Note: the PDK is modified. The flow below ran on ASAP7 with modified .lib files, in which the cells' delays, pin capacitances and power were randomly rescaled. The results are therefore not those of the original ASAP7. The other PDK files (.lef, .gds, wire RC) are unchanged.

$ cat config.mk
export PLATFORM = asap7
export DESIGN_NAME = hazard_controller_flat
export DESIGN_NICKNAME = d
export VERILOG_FILES = /design/src/rtl/pipeline_pkg.sv /design/src/rtl/hazard_controller_if.sv /design/src/rtl/hazard_controller_mdu_sequencer.sv /design/src/rtl/hazard_controller.sv /design/src/flat_wrapper.sv
export SDC_FILE = /design/constraint.sdc
export NUM_CORES = 1
export LEC_CHECK = 0
export BC_NLDM_LIB_FILES = /design/modified/asap7sc7p5t_AO_RVT_FF_nldm_211120.lib /design/modified/asap7sc7p5t_INVBUF_RVT_FF_nldm_220122.lib /design/modified/asap7sc7p5t_OA_RVT_FF_nldm_211120.lib /design/modified/asap7sc7p5t_SIMPLE_RVT_FF_nldm_211120.lib /design/modified/asap7sc7p5t_SEQ_RVT_FF_nldm_220123.lib
export BUFFER_PORTS_ARGS = -buffer_cell BUFx3_ASAP7_75t_R
export CAP_MARGIN = 15
export CORE_MARGIN = 1.2
export CORE_UTILIZATION = 49
export CORNER = BC
export CTS_CLUSTER_DIAMETER = 10
export DETAILED_ROUTE_END_ITERATION = 7
export PLACE_DENSITY = 0.88
export SLEW_MARGIN = 40
export SYNTH_ARGS = -nofsm -noshare
export SYNTH_HDL_FRONTEND = slang
export SYNTH_SLANG_ARGS = --single-unit
$ cat constraint.sdc
# times in ps, capacitances in fF
create_clock -name clk -period 190 [get_ports clk]
set_clock_uncertainty 5 [all_clocks]
set_input_delay 9.5 -clock clk [delete_from_list [all_inputs] [get_ports clk]]
set_output_delay 9.5 -clock clk [all_outputs]
set_load 0.5 [all_outputs]
$ cat src/rtl/pipeline_pkg.sv
// Types and constants shared by the pipeline control blocks.
// The register-match helper decides whether an older instruction's destination feeds a source read in ID.
package pipeline_pkg;

  typedef enum logic {
    IDLE = 1'b0,
    BUSY = 1'b1
  } mdu_state_t;

  localparam logic [4:0] REG_ZERO = 5'd0;

  // $zero never creates a dependency, and an unread source never matches.
  function automatic logic reg_match(input logic uses, input logic [4:0] src, input logic [4:0] dst);
    return uses && (dst != REG_ZERO) && (dst == src);
  endfunction

endpackage

$ cat src/rtl/hazard_controller_if.sv
// Signal bundle between the pipeline datapath (master) and the hazard controller (slave).
// There is no valid/ready handshake here: every output is a level, valid in the cycle its inputs are valid.
interface hazard_controller_if;
  import pipeline_pkg::*;

  logic [4:0]  IF_ID_Rs;
  logic [4:0]  IF_ID_Rt;
  logic        ID_UsesRs;
  logic        ID_UsesRt;
  logic        ID_IsBranch;
  logic        ID_BranchTaken;
  logic        ID_IsMulDiv;
  logic        ID_IsDiv;
  logic        ID_ReadsHiLo;
  logic        ID_EX_MemRead;
  logic        ID_EX_RegWrite;
  logic [4:0]  ID_EX_Rd;
  logic        EX_MEM_MemRead;
  logic [4:0]  EX_MEM_Rd;

  logic        PC_Write;
  logic        IF_ID_Write;
  logic        IF_ID_Flush;
  logic        ID_EX_Bubble;
  logic        MDU_Start;
  logic        MDU_Busy;
  logic        MDU_Done;
  logic [31:0] StallCount;
  mdu_state_t  mdu_state;

  modport slave (
    input  IF_ID_Rs, IF_ID_Rt, ID_UsesRs, ID_UsesRt, ID_IsBranch, ID_BranchTaken,
           ID_IsMulDiv, ID_IsDiv, ID_ReadsHiLo, ID_EX_MemRead, ID_EX_RegWrite,
           ID_EX_Rd, EX_MEM_MemRead, EX_MEM_Rd,
    output PC_Write, IF_ID_Write, IF_ID_Flush, ID_EX_Bubble, MDU_Start, MDU_Busy,
           MDU_Done, StallCount, mdu_state
  );

  modport master (
    output IF_ID_Rs, IF_ID_Rt, ID_UsesRs, ID_UsesRt, ID_IsBranch, ID_BranchTaken,
           ID_IsMulDiv, ID_IsDiv, ID_ReadsHiLo, ID_EX_MemRead, ID_EX_RegWrite,
           ID_EX_Rd, EX_MEM_MemRead, EX_MEM_Rd,
    input  PC_Write, IF_ID_Write, IF_ID_Flush, ID_EX_Bubble, MDU_Start, MDU_Busy,
           MDU_Done, StallCount, mdu_state
  );

endinterface

$ cat src/rtl/hazard_controller_mdu_sequencer.sv
// Multi-cycle multiply/divide sequencer: counts the MDU busy window and emits Start/Busy/Done.
// Busy covers N cycles beginning with the Start cycle; Done marks the last of them.
module mdu_sequencer
  import pipeline_pkg::*;
#(
  parameter int MULT_CYCLES = 5,
  parameter int DIV_CYCLES  = 32
) (
  input  logic       clk,
  input  logic       reset,
  input  logic       issue,
  input  logic       is_div,
  output logic       start,
  output logic       busy,
  output logic       done,
  output mdu_state_t state
);

  localparam int MAX_CYCLES = (MULT_CYCLES > DIV_CYCLES) ? MULT_CYCLES : DIV_CYCLES;
  localparam int CNT_W      = $clog2(MAX_CYCLES);
  localparam logic [CNT_W-1:0] MULT_LOAD = CNT_W'(MULT_CYCLES - 1);
  localparam logic [CNT_W-1:0] DIV_LOAD  = CNT_W'(DIV_CYCLES - 1);

  mdu_state_t       state_next;
  logic [CNT_W-1:0] cnt;
  logic [CNT_W-1:0] cnt_next;
  logic             done_raw;

  always_ff @(posedge clk) begin
    if (reset) begin
      state <= IDLE;
      cnt   <= '0;
      start <= 1'b0;
    end else begin
      state <= state_next;
      cnt   <= cnt_next;
      start <= issue && (state == IDLE);
    end
  end

  always_comb begin
    state_next = state;
    cnt_next   = cnt;
    done_raw   = 1'b0;
    case (state)
      IDLE: begin
        if (issue) begin
          state_next = BUSY;
          cnt_next   = is_div ? DIV_LOAD : MULT_LOAD;
        end
      end
      BUSY: begin
        if (cnt == '0) begin
          done_raw   = 1'b1;
          state_next = IDLE;
        end else begin
          cnt_next = cnt - 1'b1;
        end
      end
      default: state_next = IDLE;
    endcase
  end

  // Reset aborts a running operation at once, so Busy/Done drop while reset is high.
  assign busy = (state == BUSY) && !reset;
  assign done = done_raw && !reset;

endmodule

$ cat src/rtl/hazard_controller.sv
// Hazard detection for the five-stage core: load-use, branch-after-load and MDU stalls,
// branch flush, MDU sequencing and a free-running stall-cycle counter.
module hazard_controller
  import pipeline_pkg::*;
#(
  parameter int MULT_CYCLES = 5,
  parameter int DIV_CYCLES  = 32
) (
  input  logic                clk,
  input  logic                reset,
  hazard_controller_if.slave  hz
);

  logic        ex_hit;
  logic        mem_hit;
  logic        load_use_stall;
  logic        branch_stall;
  logic        mdu_stall;
  logic        stall;
  logic        issue;
  logic        mdu_start;
  logic        mdu_busy;
  logic        mdu_done;
  mdu_state_t  mdu_state;
  logic [31:0] stall_count;

  assign ex_hit  = reg_match(hz.ID_UsesRs, hz.IF_ID_Rs, hz.ID_EX_Rd)
                || reg_match(hz.ID_UsesRt, hz.IF_ID_Rt, hz.ID_EX_Rd);
  assign mem_hit = reg_match(hz.ID_UsesRs, hz.IF_ID_Rs, hz.EX_MEM_Rd)
                || reg_match(hz.ID_UsesRt, hz.IF_ID_Rt, hz.EX_MEM_Rd);

  // ALU results forward into ID from EX/MEM/WB; only load data in flight forces a wait.
  assign load_use_stall = hz.ID_EX_MemRead && ex_hit;
  assign branch_stall   = hz.ID_IsBranch &&
                          ((hz.ID_EX_MemRead && ex_hit) || (hz.EX_MEM_MemRead && mem_hit));
  assign mdu_stall      = mdu_busy && (hz.ID_IsMulDiv || hz.ID_ReadsHiLo);
  assign stall          = load_use_stall || branch_stall || mdu_stall;

  assign issue = hz.ID_IsMulDiv && !stall && !reset;

  mdu_sequencer #(
    .MULT_CYCLES (MULT_CYCLES),
    .DIV_CYCLES  (DIV_CYCLES)
  ) u_mdu_sequencer (
    .clk    (clk),
    .reset  (reset),
    .issue  (issue),
    .is_div (hz.ID_IsDiv),
    .start  (mdu_start),
    .busy   (mdu_busy),
    .done   (mdu_done),
    .state  (mdu_state)
  );

  always_ff @(posedge clk) begin
    if (reset) begin
      stall_count <= 32'd0;
    end else if (stall) begin
      stall_count <= stall_count + 32'd1;
    end
  end

  // A stall freezes the front end and hides any taken branch until it clears.
  assign hz.PC_Write     = !reset && !stall;
  assign hz.IF_ID_Write  = !reset && !stall;
  assign hz.IF_ID_Flush  = reset || (!stall && hz.ID_BranchTaken);
  assign hz.ID_EX_Bubble = reset || stall;
  assign hz.MDU_Start    = mdu_start;
  assign hz.MDU_Busy     = mdu_busy;
  assign hz.MDU_Done     = mdu_done;
  assign hz.StallCount   = stall_count;
  assign hz.mdu_state    = mdu_state;

endmodule
$ cat src/flat_wrapper.sv
// flat-port wrapper written by rule: the top's interface ports become plain ports
module hazard_controller_flat import pipeline_pkg::*;
#(
  parameter int MULT_CYCLES = 5,
  parameter int DIV_CYCLES  = 32
)
  (clk, reset, hz_IF_ID_Rs, hz_IF_ID_Rt, hz_ID_UsesRs, hz_ID_UsesRt, hz_ID_IsBranch, hz_ID_BranchTaken, hz_ID_IsMulDiv, hz_ID_IsDiv, hz_ID_ReadsHiLo, hz_ID_EX_MemRead, hz_ID_EX_RegWrite, hz_ID_EX_Rd, hz_EX_MEM_MemRead, hz_EX_MEM_Rd, hz_PC_Write, hz_IF_ID_Write, hz_IF_ID_Flush, hz_ID_EX_Bubble, hz_MDU_Start, hz_MDU_Busy, hz_MDU_Done, hz_StallCount, hz_mdu_state);
  hazard_controller_if hz_i ();
  input  logic clk;
  input  logic reset;
  input wire logic [$bits(hz_i.IF_ID_Rs)-1:0] hz_IF_ID_Rs;
  input wire logic [$bits(hz_i.IF_ID_Rt)-1:0] hz_IF_ID_Rt;
  input wire logic [$bits(hz_i.ID_UsesRs)-1:0] hz_ID_UsesRs;
  input wire logic [$bits(hz_i.ID_UsesRt)-1:0] hz_ID_UsesRt;
  input wire logic [$bits(hz_i.ID_IsBranch)-1:0] hz_ID_IsBranch;
  input wire logic [$bits(hz_i.ID_BranchTaken)-1:0] hz_ID_BranchTaken;
  input wire logic [$bits(hz_i.ID_IsMulDiv)-1:0] hz_ID_IsMulDiv;
  input wire logic [$bits(hz_i.ID_IsDiv)-1:0] hz_ID_IsDiv;
  input wire logic [$bits(hz_i.ID_ReadsHiLo)-1:0] hz_ID_ReadsHiLo;
  input wire logic [$bits(hz_i.ID_EX_MemRead)-1:0] hz_ID_EX_MemRead;
  input wire logic [$bits(hz_i.ID_EX_RegWrite)-1:0] hz_ID_EX_RegWrite;
  input wire logic [$bits(hz_i.ID_EX_Rd)-1:0] hz_ID_EX_Rd;
  input wire logic [$bits(hz_i.EX_MEM_MemRead)-1:0] hz_EX_MEM_MemRead;
  input wire logic [$bits(hz_i.EX_MEM_Rd)-1:0] hz_EX_MEM_Rd;
  output wire logic [$bits(hz_i.PC_Write)-1:0] hz_PC_Write;
  output wire logic [$bits(hz_i.IF_ID_Write)-1:0] hz_IF_ID_Write;
  output wire logic [$bits(hz_i.IF_ID_Flush)-1:0] hz_IF_ID_Flush;
  output wire logic [$bits(hz_i.ID_EX_Bubble)-1:0] hz_ID_EX_Bubble;
  output wire logic [$bits(hz_i.MDU_Start)-1:0] hz_MDU_Start;
  output wire logic [$bits(hz_i.MDU_Busy)-1:0] hz_MDU_Busy;
  output wire logic [$bits(hz_i.MDU_Done)-1:0] hz_MDU_Done;
  output wire logic [$bits(hz_i.StallCount)-1:0] hz_StallCount;
  output wire logic [$bits(hz_i.mdu_state)-1:0] hz_mdu_state;
  assign hz_i.IF_ID_Rs = hz_IF_ID_Rs;
  assign hz_i.IF_ID_Rt = hz_IF_ID_Rt;
  assign hz_i.ID_UsesRs = hz_ID_UsesRs;
  assign hz_i.ID_UsesRt = hz_ID_UsesRt;
  assign hz_i.ID_IsBranch = hz_ID_IsBranch;
  assign hz_i.ID_BranchTaken = hz_ID_BranchTaken;
  assign hz_i.ID_IsMulDiv = hz_ID_IsMulDiv;
  assign hz_i.ID_IsDiv = hz_ID_IsDiv;
  assign hz_i.ID_ReadsHiLo = hz_ID_ReadsHiLo;
  assign hz_i.ID_EX_MemRead = hz_ID_EX_MemRead;
  assign hz_i.ID_EX_RegWrite = hz_ID_EX_RegWrite;
  assign hz_i.ID_EX_Rd = hz_ID_EX_Rd;
  assign hz_i.EX_MEM_MemRead = hz_EX_MEM_MemRead;
  assign hz_i.EX_MEM_Rd = hz_EX_MEM_Rd;
  assign hz_PC_Write = hz_i.PC_Write;
  assign hz_IF_ID_Write = hz_i.IF_ID_Write;
  assign hz_IF_ID_Flush = hz_i.IF_ID_Flush;
  assign hz_ID_EX_Bubble = hz_i.ID_EX_Bubble;
  assign hz_MDU_Start = hz_i.MDU_Start;
  assign hz_MDU_Busy = hz_i.MDU_Busy;
  assign hz_MDU_Done = hz_i.MDU_Done;
  assign hz_StallCount = hz_i.StallCount;
  assign hz_mdu_state = hz_i.mdu_state;
  hazard_controller #(.MULT_CYCLES(MULT_CYCLES), .DIV_CYCLES(DIV_CYCLES)) u_core (.clk(clk), .reset(reset), .hz(hz_i));
endmodule
$ cat asap7_excerpts/config.mk
# From asap7/config.mk (excerpt)
# A value set with ?= is a default, which the design's own settings replace.
export DONT_USE_CELLS          = *x1p*_ASAP7* *xp*_ASAP7*
export DONT_USE_CELLS          += SDF* ICG*
export IO_PLACER_H             ?= M4
export IO_PLACER_V             ?= M5
export MIN_ROUTING_LAYER       ?= M2
export MIN_CLK_ROUTING_LAYER   ?= M4
export MAX_ROUTING_LAYER       ?= M7
$ cat asap7_excerpts/tech.lef
# From asap7/lef/asap7_tech_1x_201209.lef (excerpt)
LAYER M1
  TYPE ROUTING ;
  DIRECTION VERTICAL ;
  PITCH 0.036 ;
  WIDTH 0.018 ;
END M1
LAYER M2
  TYPE ROUTING ;
  DIRECTION HORIZONTAL ;
  WIDTH 0.018 ;
  PITCH 0.045 0.036 ;
END M2
LAYER M3
  TYPE ROUTING ;
  DIRECTION VERTICAL ;
  PITCH 0.036 ;
  WIDTH 0.018 ;
END M3
LAYER M4
  TYPE ROUTING ;
  DIRECTION HORIZONTAL ;
  PITCH 0.048 ;
  WIDTH 0.024 ;
END M4
LAYER M5
  TYPE ROUTING ;
  DIRECTION VERTICAL ;
  PITCH 0.048 ;
  WIDTH 0.024 ;
END M5
LAYER M6
  TYPE ROUTING ;
  DIRECTION HORIZONTAL ;
  PITCH 0.064 ;
  WIDTH 0.032 ;
END M6
LAYER M7
  TYPE ROUTING ;
  DIRECTION VERTICAL ;
  PITCH 0.064 ;
  WIDTH 0.032 ;
  TYPE ROUTING ;
  DIRECTION VERTICAL ;
END M7
# From asap7/lef/asap7sc7p5t_28_R_1x_220121a.lef (excerpt)
SITE asap7sc7p5t
  CLASS CORE ;
  SIZE 0.054 BY 0.270 ;
END asap7sc7p5t
$ cat asap7_excerpts/setRC.tcl
# From asap7/setRC.tcl (excerpt)
# kohm/um and fF/um, for estimates until the routed wires are extracted.
set_layer_rc -layer M2 -resistance 4.62311E-02 -capacitance 1.84542E-01
set_layer_rc -layer M3 -resistance 3.63251E-02 -capacitance 1.53955E-01
set_layer_rc -layer M4 -resistance 2.03083E-02 -capacitance 1.89434E-01
set_layer_rc -layer M5 -resistance 1.93005E-02 -capacitance 1.71593E-01
set_layer_rc -layer M6 -resistance 1.18619E-02 -capacitance 1.76146E-01
set_layer_rc -layer M7 -resistance 1.25311E-02 -capacitance 1.47030E-01
set_wire_rc -signal -resistance 3.23151E-02 -capacitance 1.73323E-01
set_wire_rc -clock -resistance 5.13971E-02 -capacitance 1.44549E-01
$ cat asap7_excerpts/modified/cells.lib
/* modified .lib: these are not the original PDK's values */
/* Excerpt of the modified library that the flow read. Cells: for some kinds of gate, the type with
   the most total area after synthesis of the first run. It also covers part of the worst setup path
   after synthesis of the first run. Some of that path's arcs have their delay table, with only the
   index points near the path's slews and loads. The other tables are samples, cut to their first
   index points. Units and nominal conditions, the same in each file, are given once. Other cells,
   attributes and tables are omitted. */
/* /design/modified/asap7sc7p5t_AO_RVT_FF_nldm_211120.lib (modified) */
library (asap7sc7p5t_AO_RVT_FF_nldm_211120) {
  delay_model : table_lookup;
  capacitive_load_unit (1,ff);
  leakage_power_unit : "1pW";
  time_unit : "1ps";
  voltage_unit : "1V";
  input_threshold_pct_fall : 50;
  input_threshold_pct_rise : 50;
  nom_voltage : 0.77;
  output_threshold_pct_fall : 50;
  output_threshold_pct_rise : 50;
  slew_lower_threshold_pct_fall : 10;
  slew_lower_threshold_pct_rise : 10;
  slew_upper_threshold_pct_fall : 90;
  slew_upper_threshold_pct_rise : 90;
  lu_table_template (delay_template_7x7_x1) {
    variable_1 : input_net_transition;
    variable_2 : total_output_net_capacitance;
  }
  cell (AO21x1_ASAP7_75t_R) {
    area : 0.08748;
    leakage_power () {
      value : 74.6337;
    }
    pin (Y) {
      direction : output;
      function : "(A1 * A2) + (B)";
    }
    pin (A1) {
      direction : input;
      capacitance : 0.81221;
    }
    pin (A2) {
      direction : input;
      capacitance : 0.830767;
    }
    pin (B) {
      direction : input;
      capacitance : 0.831147;
    }
  }
  cell (AO31x2_ASAP7_75t_R) {
    area : 0.23328;
    pin (Y) {
      direction : output;
      function : "(A1 * A2 * A3) + (B)";
      timing () {
        related_pin : "A1";
        timing_sense : positive_unate;
        timing_type : combinational;
        cell_rise (delay_template_7x7_x1) {
          index_1 ("5, 10, 20");
          index_2 ("1.44, 2.88, 5.76");
          values ( \
            "14.4426, 16.8423, 20.9628", \
            "15.7557, 18.1558, 22.2169", \
            "18.0882, 20.4904, 24.6116" \
          );
        }
      }
    }
    pin (A1) {
      direction : input;
      capacitance : 1.61996;
    }
    pin (A2) {
      direction : input;
      capacitance : 1.51655;
    }
    pin (A3) {
      direction : input;
      capacitance : 1.50336;
    }
    pin (B) {
      direction : input;
      capacitance : 1.30472;
    }
  }
}
/* /design/modified/asap7sc7p5t_INVBUF_RVT_FF_nldm_220122.lib (modified) */
library (asap7sc7p5t_INVBUF_RVT_FF_nldm_211120) {
  lu_table_template (delay_template_7x7_x1) {
    variable_1 : input_net_transition;
    variable_2 : total_output_net_capacitance;
  }
  cell (BUFx2_ASAP7_75t_R) {
    area : 0.0729;
    leakage_power () {
      value : 133.947;
    }
    pin (Y) {
      direction : output;
      function : "A";
    }
    pin (A) {
      direction : input;
      capacitance : 0.703991;
    }
  }
  cell (BUFx6f_ASAP7_75t_R) {
    area : 0.1458;
    pin (Y) {
      direction : output;
      function : "A";
      timing () {
        related_pin : "A";
        timing_sense : positive_unate;
        timing_type : combinational;
        cell_rise (delay_template_7x7_x1) {
          index_1 ("20, 40, 80");
          index_2 ("5.76, 11.52");
          values ( \
            "18.0201, 21.1202", \
            "21.7525, 24.9302", \
            "26.6376, 29.9215" \
          );
        }
      }
    }
    pin (A) {
      direction : input;
      capacitance : 1.62646;
    }
  }
  cell (INVx1_ASAP7_75t_R) {
    area : 0.04374;
    leakage_power () {
      value : 57.0784;
    }
    pin (Y) {
      direction : output;
      function : "!A";
      timing () {
        related_pin : "A";
        timing_sense : negative_unate;
        timing_type : combinational;
        cell_rise (delay_template_7x7_x1) {
          index_1 ("5, 10");
          index_2 ("0.72, 1.44");
          values ( \
            "3.55216, 4.90282", \
            "4.56302, 6.05296" \
          );
        }
      }
    }
    pin (A) {
      direction : input;
      capacitance : 0.895668;
    }
  }
}
/* /design/modified/asap7sc7p5t_OA_RVT_FF_nldm_211120.lib (modified) */
library (asap7sc7p5t_OA_RVT_FF_nldm_211120) {
  lu_table_template (delay_template_7x7_x1) {
    variable_1 : input_net_transition;
    variable_2 : total_output_net_capacitance;
  }
  cell (OA21x2_ASAP7_75t_R) {
    area : 0.10206;
    leakage_power () {
      value : 153.911;
    }
    pin (Y) {
      direction : output;
      function : "(A1 * B) + (A2 * B)";
      timing () {
        related_pin : "A1";
        timing_sense : positive_unate;
        timing_type : combinational;
        cell_rise (delay_template_7x7_x1) {
          index_1 ("5, 10");
          index_2 ("1.44, 2.88");
          values ( \
            "15.7801, 18.3333", \
            "17.2546, 19.8084" \
          );
        }
      }
    }
    pin (A1) {
      direction : input;
      capacitance : 0.60599;
    }
    pin (A2) {
      direction : input;
      capacitance : 0.63552;
    }
    pin (B) {
      direction : input;
      capacitance : 0.623595;
    }
  }
}
/* /design/modified/asap7sc7p5t_SIMPLE_RVT_FF_nldm_211120.lib (modified) */
library (asap7sc7p5t_SIMPLE_RVT_FF_nldm_250407) {
  lu_table_template (delay_template_7x7) {
    variable_1 : input_net_transition;
    variable_2 : total_output_net_capacitance;
  }
  power_lut_template (power_template_7x7) {
    variable_1 : input_transition_time;
    variable_2 : total_output_net_capacitance;
  }
  cell (AND3x1_ASAP7_75t_R) {
    area : 0.08748;
    cell_leakage_power : 61.903;
    leakage_power () {
      value : 61.903;
    }
    pin (Y) {
      direction : output;
      function : "(A * B * C)";
      internal_power () {
        related_pin : "C";
        rise_power (power_template_7x7) {
          index_1 ("5, 10, 20");
          index_2 ("0.72, 1.44");
          values ( \
            "0.257109, 0.264091", \
            "0.249527, 0.256434", \
            "0.242493, 0.247012" \
          );
        }
      }
    }
    pin (A) {
      direction : input;
      capacitance : 0.764387;
    }
    pin (B) {
      direction : input;
      capacitance : 0.716563;
    }
    pin (C) {
      direction : input;
      capacitance : 0.755138;
    }
  }
  cell (AND3x2_ASAP7_75t_R) {
    area : 0.10206;
    pin (Y) {
      direction : output;
      function : "(A * B * C)";
      timing () {
        related_pin : "C";
        timing_sense : positive_unate;
        timing_type : combinational;
        cell_rise (delay_template_7x7) {
          index_1 ("5, 10");
          index_2 ("1.44, 2.88");
          values ( \
            "25.24, 28.7872", \
            "26.0834, 29.6255" \
          );
        }
      }
    }
    pin (A) {
      direction : input;
      capacitance : 0.765327;
    }
    pin (B) {
      direction : input;
      capacitance : 0.716432;
    }
    pin (C) {
      direction : input;
      capacitance : 0.755256;
    }
  }
  cell (NAND2x1_ASAP7_75t_R) {
    area : 0.08748;
    cell_leakage_power : 124.869;
    leakage_power () {
      value : 124.869;
    }
    pin (Y) {
      direction : output;
      function : "(!A) + (!B)";
      timing () {
        related_pin : "A";
        timing_sense : negative_unate;
        timing_type : combinational;
        cell_rise (delay_template_7x7) {
          index_1 ("5, 10");
          index_2 ("0.72, 1.44, 2.88");
          values ( \
            "8.53043, 10.7329, 15.0142", \
            "10.3334, 12.549, 16.8595" \
          );
        }
      }
    }
    pin (A) {
      direction : input;
      capacitance : 1.38109;
    }
    pin (B) {
      direction : input;
      capacitance : 1.3831;
    }
  }
  cell (NOR2x1_ASAP7_75t_R) {
    area : 0.08748;
    cell_leakage_power : 42.6618;
    leakage_power () {
      value : 42.6618;
    }
    pin (Y) {
      direction : output;
      function : "(!A * !B)";
      timing () {
        related_pin : "A";
        timing_sense : negative_unate;
        timing_type : combinational;
        cell_rise (delay_template_7x7) {
          index_1 ("5, 10");
          index_2 ("0.72, 1.44, 2.88");
          values ( \
            "5.62883, 7.19599, 10.2612", \
            "6.63989, 8.25707, 11.3376" \
          );
        }
      }
    }
    pin (A) {
      direction : input;
      capacitance : 1.18749;
    }
    pin (B) {
      direction : input;
      capacitance : 1.20357;
    }
  }
  cell (OR2x2_ASAP7_75t_R) {
    area : 0.08748;
    pin (Y) {
      direction : output;
      function : "(A) + (B)";
      timing () {
        related_pin : "B";
        timing_sense : positive_unate;
        timing_type : combinational;
        cell_fall (delay_template_7x7) {
          index_1 ("10, 20, 40");
          index_2 ("2.88, 5.76");
          values ( \
            "13.7138, 16.5015", \
            "15.7643, 18.5584", \
            "18.9602, 21.8056" \
          );
        }
      }
    }
    pin (A) {
      direction : input;
      capacitance : 0.717649;
    }
    pin (B) {
      direction : input;
      capacitance : 0.715053;
    }
  }
  cell (OR3x1_ASAP7_75t_R) {
    area : 0.08748;
    cell_leakage_power : 102.657;
    leakage_power () {
      value : 102.657;
    }
    pin (Y) {
      direction : output;
      function : "(A) + (B) + (C)";
    }
    pin (A) {
      direction : input;
      capacitance : 0.817119;
    }
    pin (B) {
      direction : input;
      capacitance : 0.766484;
    }
    pin (C) {
      direction : input;
      capacitance : 0.807835;
    }
  }
  cell (OR4x1_ASAP7_75t_R) {
    area : 0.10206;
    pin (Y) {
      direction : output;
      function : "(A) + (B) + (C) + (D)";
      timing () {
        related_pin : "C";
        timing_sense : positive_unate;
        timing_type : combinational;
        cell_fall (delay_template_7x7) {
          index_1 ("20, 40");
          index_2 ("2.88, 5.76");
          values ( \
            "23.9679, 29.3569", \
            "26.1048, 31.5511" \
          );
        }
      }
    }
    pin (A) {
      direction : input;
      capacitance : 0.821163;
    }
    pin (B) {
      direction : input;
      capacitance : 0.767056;
    }
    pin (C) {
      direction : input;
      capacitance : 0.765418;
    }
    pin (D) {
      direction : input;
      capacitance : 0.788054;
    }
  }
  cell (OR4x2_ASAP7_75t_R) {
    area : 0.11664;
    pin (Y) {
      direction : output;
      function : "(A) + (B) + (C) + (D)";
      timing () {
        related_pin : "C";
        timing_sense : positive_unate;
        timing_type : combinational;
        cell_fall (delay_template_7x7) {
          index_1 ("10, 20");
          index_2 ("5.76, 11.52");
          values ( \
            "27.5832, 33.4248", \
            "28.7584, 34.6015" \
          );
        }
      }
    }
    pin (A) {
      direction : input;
      capacitance : 0.821191;
    }
    pin (B) {
      direction : input;
      capacitance : 0.767463;
    }
    pin (C) {
      direction : input;
      capacitance : 0.764604;
    }
    pin (D) {
      direction : input;
      capacitance : 0.787144;
    }
  }
  cell (XNOR2x2_ASAP7_75t_R) {
    area : 0.16038;
    cell_leakage_power : 211.48;
    leakage_power () {
      value : 211.48;
    }
    pin (Y) {
      direction : output;
      function : "(A * B) + (!A * !B)";
      timing () {
        related_pin : "A";
        timing_sense : non_unate;
        timing_type : combinational;
        cell_rise (delay_template_7x7) {
          index_1 ("5, 10, 20");
          index_2 ("1.44, 2.88");
          values ( \
            "20.9427, 23.2327", \
            "22.1096, 24.4051", \
            "24.152, 26.4446" \
          );
        }
      }
      internal_power () {
        related_pin : "B";
        rise_power (power_template_7x7) {
          index_1 ("5, 10");
          index_2 ("1.44, 2.88, 5.76");
          values ( \
            "1.29407, 1.31449, 1.33183", \
            "1.28171, 1.30091, 1.3193" \
          );
        }
      }
    }
    pin (A) {
      direction : input;
      capacitance : 1.17964;
    }
    pin (B) {
      direction : input;
      capacitance : 1.10563;
    }
  }
}
/* /design/modified/asap7sc7p5t_SEQ_RVT_FF_nldm_220123.lib (modified) */
library (asap7sc7p5t_SEQ_RVT_FF_nldm_220123) {
  lu_table_template (delay_template_7x7) {
    variable_1 : input_net_transition;
    variable_2 : total_output_net_capacitance;
  }
  power_lut_template (passive_power_template_7x1) {
    variable_1 : input_transition_time;
  }
  cell (DFFHQNx1_ASAP7_75t_R) {
    area : 0.2916;
    leakage_power () {
      value : 140.149;
    }
    pin (QN) {
      direction : output;
      function : "IQN";
      timing () {
        related_pin : "CLK";
        timing_sense : non_unate;
        timing_type : rising_edge;
        cell_fall (delay_template_7x7) {
          index_1 ("5, 10, 20");
          index_2 ("2.88, 5.76");
          values ( \
            "28.6802, 34.7936", \
            "29.7355, 35.8483", \
            "31.6054, 37.7201" \
          );
        }
      }
    }
    pin (CLK) {
      direction : input;
      capacitance : 0.54289;
      internal_power () {
        when : "(!D * !QN)";
        fall_power (passive_power_template_7x1) {
          index_1 ("5, 10");
          values ( \
            "0.613148, 0.608199" \
          );
        }
      }
    }
    pin (D) {
      direction : input;
      capacitance : 0.646204;
    }
    ff (IQN,IQNN) {
      clocked_on : "CLK";
      next_state : "!D";
    }
  }
}
(results with the modified .lib)
# After elaboration in Yosys (flattened, before gate mapping)
# Cells that the tools add are included.
totals:
  reg_bits: 39
  input_bits: 32
  elab_cells: 55
op_classes:
  addsub: 2
  n_eq_ne: 6
  n_mux: 9
  bitwise_logic: 1
  reduce_logical: 33
ops:
  columns: ["cell", "n"]
  rows:
  - ["$add A32 B1 Y32 const B", 1]
  - ["$eq A5 B5 Y1", 4]
  - ["$logic_and A1 B1 Y1", 19]
  - ["$mux W5", 3]
  - ["$pmux W5 S2", 1]
  - ["$reduce_bool A5 Y1", 2]
  - ["$logic_or A1 B1 Y1", 8]
  - ["$logic_not A5 Y1", 1]
  - ["$sub A5 B1 Y5 const B", 1]
  - ["$mux W1", 4]
  - ["$ne A2 B2 Y1 const B", 2]
  - ["$logic_not A1 Y1", 2]
  - ["$pmux W1 S2", 1]
  - ["$reduce_and A2 Y1", 1]
  - ["$not A1 Y1", 1]

# Logic depth before layout (Yosys ltp)
# Gate-level depths: netlist of the first run.
logic_depth:
  word_depth: 14
  depth_mapped: 8
  ltp_nobuf: 7

# By module
# A second synthesis of the first run with hierarchy kept.
hier_totals:
  hier_cells: 296
  hier_area_um2: 35.911
modules_own_cells:
  columns: ["mod", "n_inst", "cells_each", "area_per_inst_um2"]
  rows:
  - ["hazard_controller", 1, 247, 29.685]
  - ["mdu_sequencer", 1, 49, 6.226]

# Least setup slack after synthesis of the first run
# No wires, ideal clock.
synth_timing:
  kind: "register to register"
  startpoint: "register u_core.stall_count[2], in the netlist u_core.hz.StallCount[2]"
  endpoint: "register u_core.stall_count[30], in the netlist u_core.hz.StallCount[30]"
  setup_ps: 10.6
  t_arrival_ps: 202.8
  t_required_ps: 174.4
  slack_ps: -28.5
  path_stages_with_launch: 9
  period_less_slack_ps: 218.5
  path_cell_list: "DFFHQNx1 > OR4x1 > OR4x1 > OR2x2 > OR4x2 > AOI21x1 > BUFx6f > AO31x2 > AND3x2"
synth_between:
  elab_chain_cells: 1
synth_lines:
  columns: ["item", "line", "source"]
  rows:
  - ["start, declared", "hazard_controller.sv:25", "logic [31:0] stall_count;"]
  - ["start signal, assigned", "hazard_controller.sv:59", "stall_count <= stall_count + 32'd1;"]
  - ["$add A32 B1 Y32", "hazard_controller.sv:59", null]
# No other way between the ends.
# A chain may end at the register's enable or synchronous reset.

# Final worst setup path of the first run
layout_timing:
  startpoint: "register u_core.stall_count[2], in the netlist u_core.hz.StallCount[2]"
  endpoint: "register u_core.stall_count[26], in the netlist u_core.hz.StallCount[26]"
# The elaborated chain is that of the path after synthesis.

# The excerpt's cells in the synthesized netlist of the first run
synth_cell_usage:
  columns: ["lib_cell", "n", "area_um2"]
  rows:
  - ["DFFHQNx1", 39, 11.372]
  - ["XNOR2x2", 22, 3.528]
  - ["AND3x1", 24, 2.100]
  - ["INVx1", 48, 2.100]
  - ["AO21x1", 16, 1.400]
  - ["OR3x1", 16, 1.400]
  - ["NOR2x1", 14, 1.225]
  - ["OR4x1", 12, 1.225]
  - ["OR2x2", 13, 1.137]
  - ["OA21x2", 10, 1.021]
  - ["BUFx2", 9, 0.656]
  - ["NAND2x1", 7, 0.612]
  - ["AO31x2", 1, 0.233]
  - ["BUFx6f", 1, 0.146]
  - ["OR4x2", 1, 0.117]
  - ["AND3x2", 1, 0.102]
  - ["other types (20)", 65, 8.267]
  - ["all cells", 299, 36.640]

# Cell delays on the worst setup path before layout of the first run
# No wires, ideal clock.
synth_path_start:
  kind: "register to register"
  launch_clock_arrival_ps: 0.0
synth_arcs:
  columns: ["lib_cell", "pins", "edge_in_out", "input_transition_ps", "fanout", "output_load_fF", "cell_delay_ps"]
  rows:
  - ["DFFHQNx1", "CLK to QN", "rise to fall", 0.0, 4, 3.82, 29.6]
  - ["OR4x1", "C to Y", "fall to fall", 20.1, 4, 2.96, 24.1]
  - ["OR4x1", "D to Y", "fall to fall", 14.3, 3, 2.63, 22.9]
  - ["OR2x2", "B to Y", "fall to fall", 13.3, 6, 4.98, 16.4]
  - ["OR4x2", "C to Y", "fall to fall", 11.4, 6, 6.24, 28.2]
  - ["AOI21x1", "B to Y", "fall to rise", 16.7, 4, 4.17, 18.9]
  - ["BUFx6f", "A to Y", "rise to rise", 31.4, 10, 10.90, 23.0]
  - ["AO31x2", "A1 to Y", "rise to rise", 15.8, 1, 0.76, 16.0]
  - ["AND3x2", "C to Y", "rise to rise", 7.3, 1, 0.65, 23.7]
synth_capture:
  t_arrival_ps: 202.8
  t_required_ps: 174.4
  slack_ps: -28.5

(results with the modified .lib)
==> results of run 1 <==
==> layout make-up <==
type                    instances  share of cell area, %
repair buffers                131                  23.17
clock buffers                   8                  1.431
multi-input cells             201                  44.79
flip-flops and latches         39                  22.79
inverters                      48                  4.207
well taps                      62                  3.623
==> where the power goes <==
| group | internal, mW | switching, mW |
|---|---|---|
| clock network | 0.0737 | 0.109 |
| logic | 0.0930 | 0.0791 |
| registers | 0.267 | 0.00654 |
| total | 0.433 | 0.195 |
==> critical path: stages (launching register included) <==
cell and delay (ps):
DFFHQNx1 30, OR4x1 21, OR4x1 20, OR2x2 13, OR4x2 23, AOI21x1 15, BUFx6f 19, AND3x1 22
OA21x2 16
==> layer usage <==
metal | GRT usage, % | vias up
M5 | 2.335 | 0
M1 | - | 1272
M4 | 4.216 | 34
M7 | 0 | -
M6 | 0 | 0
M2 | 15.82 | 1598
M3 | 18.44 | 189
==> worst max-delay path by stage <==
stage / startpoint / end / slack, ps / cells past startpoint
final: u_core.hz.StallCount[2] / u_core.hz.StallCount[26] / -7 / 8
after global routing: u_core.hz.StallCount[2] / u_core.hz.StallCount[26] / -9 / 8
after CTS: u_core.hz.StallCount[0] / u_core.hz.StallCount[19] / -5 / 8
after detailed placement: hz_IF_ID_Rs[1] / u_core.hz.StallCount[31] / -29 / 9
after global placement: hz_IF_ID_Rs[1] / u_core.hz.StallCount[31] / -26 / 9
after floorplan: u_core.hz.StallCount[2] / u_core.hz.StallCount[30] / -24 / 8
==> timing repair <==
item                       CTS  global route
hold endpoints to repair     7             0
gates cloned                 0             1
setup buffers                6             6
hold buffers                 5             0
setup endpoints to repair   16            19
resized for setup            5             1
pin swaps                   12            14
==> cells in the final DEF, fill, tap and decap left out, types with 2 or more instances in the layout <==
| cell | netlist | layout |
|---|---|---|
| BUFx3 | 0 | 123 |
| AND2x2 | 9 | 9 |
| OR2x2 | 13 | 13 |
| NOR2x1 | 14 | 14 |
| NAND2x1 | 7 | 7 |
| NOR3x1 | 2 | 2 |
| OAI21x1 | 7 | 7 |
| AO21x1 | 16 | 15 |
| OA211x2 | 7 | 7 |
| OR5x1 | 4 | 4 |
| BUFx2 | 9 | 12 |
| AND4x1 | 8 | 8 |
| XNOR2x2 | 22 | 22 |
| AOI211x1 | 3 | 3 |
| DFFHQNx1 | 39 | 39 |
| INVx1 | 48 | 48 |
| AND3x1 | 24 | 22 |
| OA21x2 | 10 | 10 |
| OR4x1 | 12 | 12 |
| OA31x2 | 2 | 2 |
| AO32x1 | 3 | 3 |
| OR3x1 | 16 | 16 |
| XNOR2x1 | 3 | 3 |
| BUFx6f | 1 | 3 |
| AOI21x1 | 7 | 7 |
| AND3x2 | 1 | 3 |
==> per-stage QoR <==
step                      std cells  TNS [ps]  instance area [µm²]  hold slack [ps]
final                           489    -62.25                49.91            3.274
after detailed placement        463    -721.6                47.44            20.18
after global placement          463    -633.5                47.44            20.48
after CTS                       482    -15.30                49.30            2.436
after global routing            489    -120.1                49.91            1.977
after floorplan                 299    -212.1                36.64            20.34
==> sequential cells by signal, indices dropped and copies added, names as in the netlist <==
register	cells
u_core.u_mdu_sequencer.state	1
u_core.hz.StallCount	32
u_core.u_mdu_sequencer.cnt	5
u_core.u_mdu_sequencer.start	1
==> kinds of logic after synthesis <==
logic type	count (synthesis)	share of synthesized area, %
flops	39	31.04
xor+xnor	25	11.06
compound gates	59	18.94
buf+inv	59	8.635
simple gates	117	30.32
==> impl_metrics.json, run 1 <==
{
  "synth.most_common_cell": "INVx1",
  "setup_viol": 15,
  "count_of_different_cell_masters_after_synthesis": 36,
  "max-clock-path-buffers": 2,
  "grt_max_degree": 34,
  "failed_checks": "setup timing",
  "fp.dieArea_um2": 122.0,
  "initial_utilization_pct": 50.98,
  "total_count_of_hold_check_failures_in_the_final_report": 0,
  "finalCoreUtilization_pct": 69.45,
  "routed_wire_length_per_instance_um": 1.728,
  "post_drt_via_cell_ratio": 6.325,
  "worst-slew-pin-transition_ps": 75.81,
  "grt_overflow_total": 0,
  "m3WireLength_um": 435,
  "via_count": 3093,
  "buffer_ports.inserted": 70,
  "number_of_storage_elements_in_the_synthesis_netlist": 39,
  "first_iter_violations": 84,
  "power-per-cell-area_nw_per_um2": 12590,
  "detail_route.wirelength_um": 845,
  "sequential_cell_area_um2": 11.37,
  "ir_drop_mv": 3.228,
  "worst_setup_path_end_kind": "flop",
  "criticalPathCategory": "flop to flop",
  "rsz0062_at_grt": "true",
  "gp_congestion": 0.5751,
  "design_power_total_mw": 0.6282,
  "crit_arrival_ps": 229,
  "p_leak_nw": 49.09,
  "timing.fmax_mhz": 5085,
  "core-area_um2": 71.86,
  "cts.sink_count": 39,
  "timing.reg2reg.setup_slack_ps": -7,
  "tritoncts": "built",
  "clk_pin_slew_worst_paths_ps": 30,
  "finalCriticalPeriod_ps": 196.6,
  "worstSkewPairLatency_ps": 45,
  "grt_pass1_wl_mm": 1.365,
  "rr_endpoint": "u_core.hz.StallCount[26]",
  "synth_async_sr_flop_share_pct": 0,
  "rr_startpoint": "u_core.hz.StallCount[2]",
  "synth_area_per_cell_um2": 0.1225,
  "crit_fanout": 7,
  "dieHeight_um": 11.05,
  "synth.top_cells.by_area": "DFFHQNx1 (31%), XNOR2x2 (9.6%), AND3x1 (5.7%)",
  "min_path_cells": 5,
  "io_pins": 72,
  "m4_wire_len_um": 101,
  "cts_root_buffer": "BUFx2",
  "die_w_um": 11.05,
  "yosys.area.top_type_share_pct": 31.04,
  "worst_slew_margin_rel_pct": 76.31,
  "hold_start": "hz_ID_IsMulDiv",
  "fp-row-count": 31,
  "finalMaxSlewViolations": 0,
  "number_of_cells_traversed_by_the_worst_register_to_register_path": 8,
  "nature_of_the_critical_path_startpoint": "flop",
  "num-fill-cells": 366,
  "min-delay-path-class": "input pin to flop",
  "dr.pass1.iters": 2,
  "routedLengthm2_um": 284,
  "numCtsBuffers": 5,
  "route.antenna.remaining_nets": 0,
  "finalCritPeriodShare_pct": 103.5,
  "area_of_combinational_cells_with_multiple_inputs_um2": 22.35,
  "grt_util_all_layers_pct": 8.427,
  "drt_drc_violations_left": 0,
  "mappedNetlistArea_um2": 36.64,
  "cp.required_ps": 222,
  "syn-num-nets": 331,
  "whs_endpoint": "u_core.u_mdu_sequencer.start",
  "nets": 458,
  "synth_top_cells_by_count": "INVx1 (48), DFFHQNx1 (39), AND3x1 (24)",
  "synthDominantAreaCellType": "DFFHQNx1",
  "max-cap-violations": 0,
  "cts-htree-levels": 2,
  "area_growth_syn_to_layout_pct": 36.21,
  "synth_cells": 299,
  "highest-signal-layer": "M5",
  "dp_hpwl_um": 667.3,
  "dp_slack_ps": -28.84,
  "synth_sequential_area_ratio_pct": 31.04,
  "run_status": "finished, violations left",
  "yosys_warnings": 1,
  "dominantRegCellSynth": "DFFHQNx1",
  "final_critical_path_setup_slack_ps": -6.646,
  "insertedDiodeCount": 0,
  "vias_in_the_first_global_route": 3113,
  "drive_gt1_share_pct": 49.88
}
Power figures use the tool's default switching activity.
==> run 2: changes to the inputs <==
GPL_TIMING_DRIVEN = 0   (was default)
REMOVE_ABC_BUFFERS = 1   (was default)
(results with the modified .lib)
==> run 2 against run 1 <==
- the flow still finishes with violations (setup timing)
- utilization decreased by 2.4 points
- non-clock buffer count decreased by 23
- setup slack got worse by 3.2 ps
- register-to-register slack got worse by 3 ps
- sequential share of layout area increased by 0.90 points
- via count decreased by 0.91%
- clock power increased by 11%
- die area unchanged
- fmax decreased by 1.6%
- power increased by 1.1%
- wire length decreased by 0.47%
- critical path type unchanged
- critical endpoint is now u_core.hz.StallCount[29]
- largest power group unchanged
==> impl_metrics.json, run 2 (synthesis gave the netlist of run 1 again) <==
{
  "run_status": "finished, violations left",
  "failed_checks": "setup timing",
  "most_frequent_cells_in_the_layout": "BUFx3 (101), INVx1 (47), DFFHQNx1 (36)",
  "gp_congestion": 0.5573,
  "grt_pass1_wl_mm": 1.346,
  "finalCoreUtilization_pct": 67.07,
  "first_iter_violations": 82,
  "final_critical_path_setup_slack_ps": -9.839,
  "total_count_of_hold_check_failures_in_the_final_report": 0,
  "via_count": 3065,
  "rr_startpoint": "u_core.hz.StallCount[3]",
  "num-fill-cells": 357,
  "finalCriticalPeriod_ps": 199.8,
  "drive_gt1_share_pct": 48.02,
  "clk_pin_slew_worst_paths_ps": 31,
  "dieHeight_um": 11.05,
  "min-delay-path-class": "input pin to flop",
  "tritoncts": "built",
  "cp.required_ps": 223,
  "grt_util_all_layers_pct": 8.278,
  "setup_viol": 13,
  "criticalPathCategory": "flop to flop",
  "drt_drc_violations_left": 0,
  "grt_overflow_total": 0,
  "worst_slew_margin_rel_pct": 77.40,
  "routed_wire_length_per_instance_um": 1.805,
  "numCtsBuffers": 5,
  "fp.dieArea_um2": 122.0,
  "largest_reg_flops": 32,
  "die_w_um": 11.05,
  "cts.sink_count": 39,
  "ir_drop_mv": 3.945,
  "hold_start": "hz_ID_IsMulDiv",
  "dr.pass1.iters": 4,
  "worstSetupStartpoint": "u_core.hz.StallCount[3]",
  "p_leak_nw": 45.70,
  "number_of_cells_traversed_by_the_worst_register_to_register_path": 8,
  "crit_arrival_ps": 233,
  "finalMaxSlewViolations": 0,
  "max-clock-path-buffers": 2,
  "post_drt_via_cell_ratio": 6.577,
  "route.antenna.remaining_nets": 0,
  "buffer_ports.inserted": 70,
  "layout.cells.most_common": "BUFx3",
  "worst-slew-pin-transition_ps": 72.31,
  "vias_in_the_first_global_route": 2944,
  "cts-htree-levels": 2,
  "area_growth_syn_to_layout_pct": 31.55,
  "nets": 435,
  "dp_hpwl_um": 600.2,
  "rsz0062_at_grt": "true",
  "fp-row-count": 31,
  "insertedDiodeCount": 0,
  "detail_route.wirelength_um": 841,
  "initial_utilization_pct": 50.98,
  "max-cap-violations": 0,
  "worst_setup_path_end_kind": "flop",
  "min_path_cells": 5,
  "dp_slack_ps": -56.70,
  "grt_max_degree": 35,
  "nature_of_the_critical_path_startpoint": "flop",
  "core-area_um2": 71.86,
  "worstSkewPairLatency_ps": 44,
  "timing.fmax_mhz": 5004,
  "cts_root_buffer": "BUFx2",
  "crit_fanout": 6,
  "finalCritPeriodShare_pct": 105.2,
  "power-per-cell-area_nw_per_um2": 13180,
  "io_pins": 72
}
[run 2: worst max-delay path, stage by stage, from the launching register on]
cell,delay [ps]
DFFHQNx1,30
OR4x1,22
OR4x1,18
OR2x2,13
OR4x2,27
AOI21x1,16
BUFx3,22
AND3x1,23
OA21x2,16
[run 2: worst paths after layout]
check,end,slack (ps)
worst max-delay path,u_core.hz.StallCount[29],-10
worst min-delay path,u_core.u_mdu_sequencer.start,4
worst max register to register,u_core.hz.StallCount[29],-10
worst min register to register,u_core.hz.StallCount[7],28
[run 2: what timing repair did]
action                                 4_1_cts  5_1_grt
setup endpoints to repair                   24       16
pin swaps                                   15        5
endpoints found under the hold margin       14        0
setup buffers                               28        5
resized for setup                            9        2
hold buffers                                 5        0
[run 2: stage by stage]
step | cells | area, µm² | total power, mW | TNS [ps] | hold slack [ps]
2_1_floorplan | 288 | 35.58 | 0.3753 | -371.9 | 2.282
3_3_place_gp | 420 | 43.51 | 0.4183 | -1220 | 27.75
3_5_place_dp | 420 | 43.51 | 0.4204 | -1281 | 27.94
4_1_cts | 461 | 47.65 | 0.6295 | -44.58 | 1.965
5_1_grt | 466 | 48.20 | 0.6502 | -147.9 | 2.577
6_report | 466 | 48.20 | 0.6353 | -78.69 | 3.631
[run 2: layout make-up]
class | count | area [µm²] | area share, %
Multi-Input combinational cell | 201 | 22.56 | 46.79
Sequential cell | 39 | 11.42 | 23.68
Timing Repair Buffer | 108 | 9.492 | 19.69
Inverter | 48 | 2.114 | 4.386
Tap cell | 62 | 1.808 | 3.751
Clock buffer | 7 | 0.7436 | 1.543
Clock inverter | 1 | 0.07290 | 0.1512
[run 2: per-layer routing]
metal | global-route usage [%] | wire (µm) | vias to the layer above | part of all wire, %
M3 | 17.13 | 415 | 209 | 49
M2 | 16.09 | 275 | 1581 | 33
M7 | 0 | 0 | - | 0
M1 | - | - | 1229 | -
M6 | 0 | 0 | 0 | 0
M5 | 2.606 | 33 | 0 | 3.9
M4 | 4.510 | 116 | 46 | 14
[run 2: where the power goes]
part	switching (mW)	internal [mW]
logic	0.0762	0.0829
registers	0.00663	0.267
clock network	0.116	0.0864
total	0.199	0.436
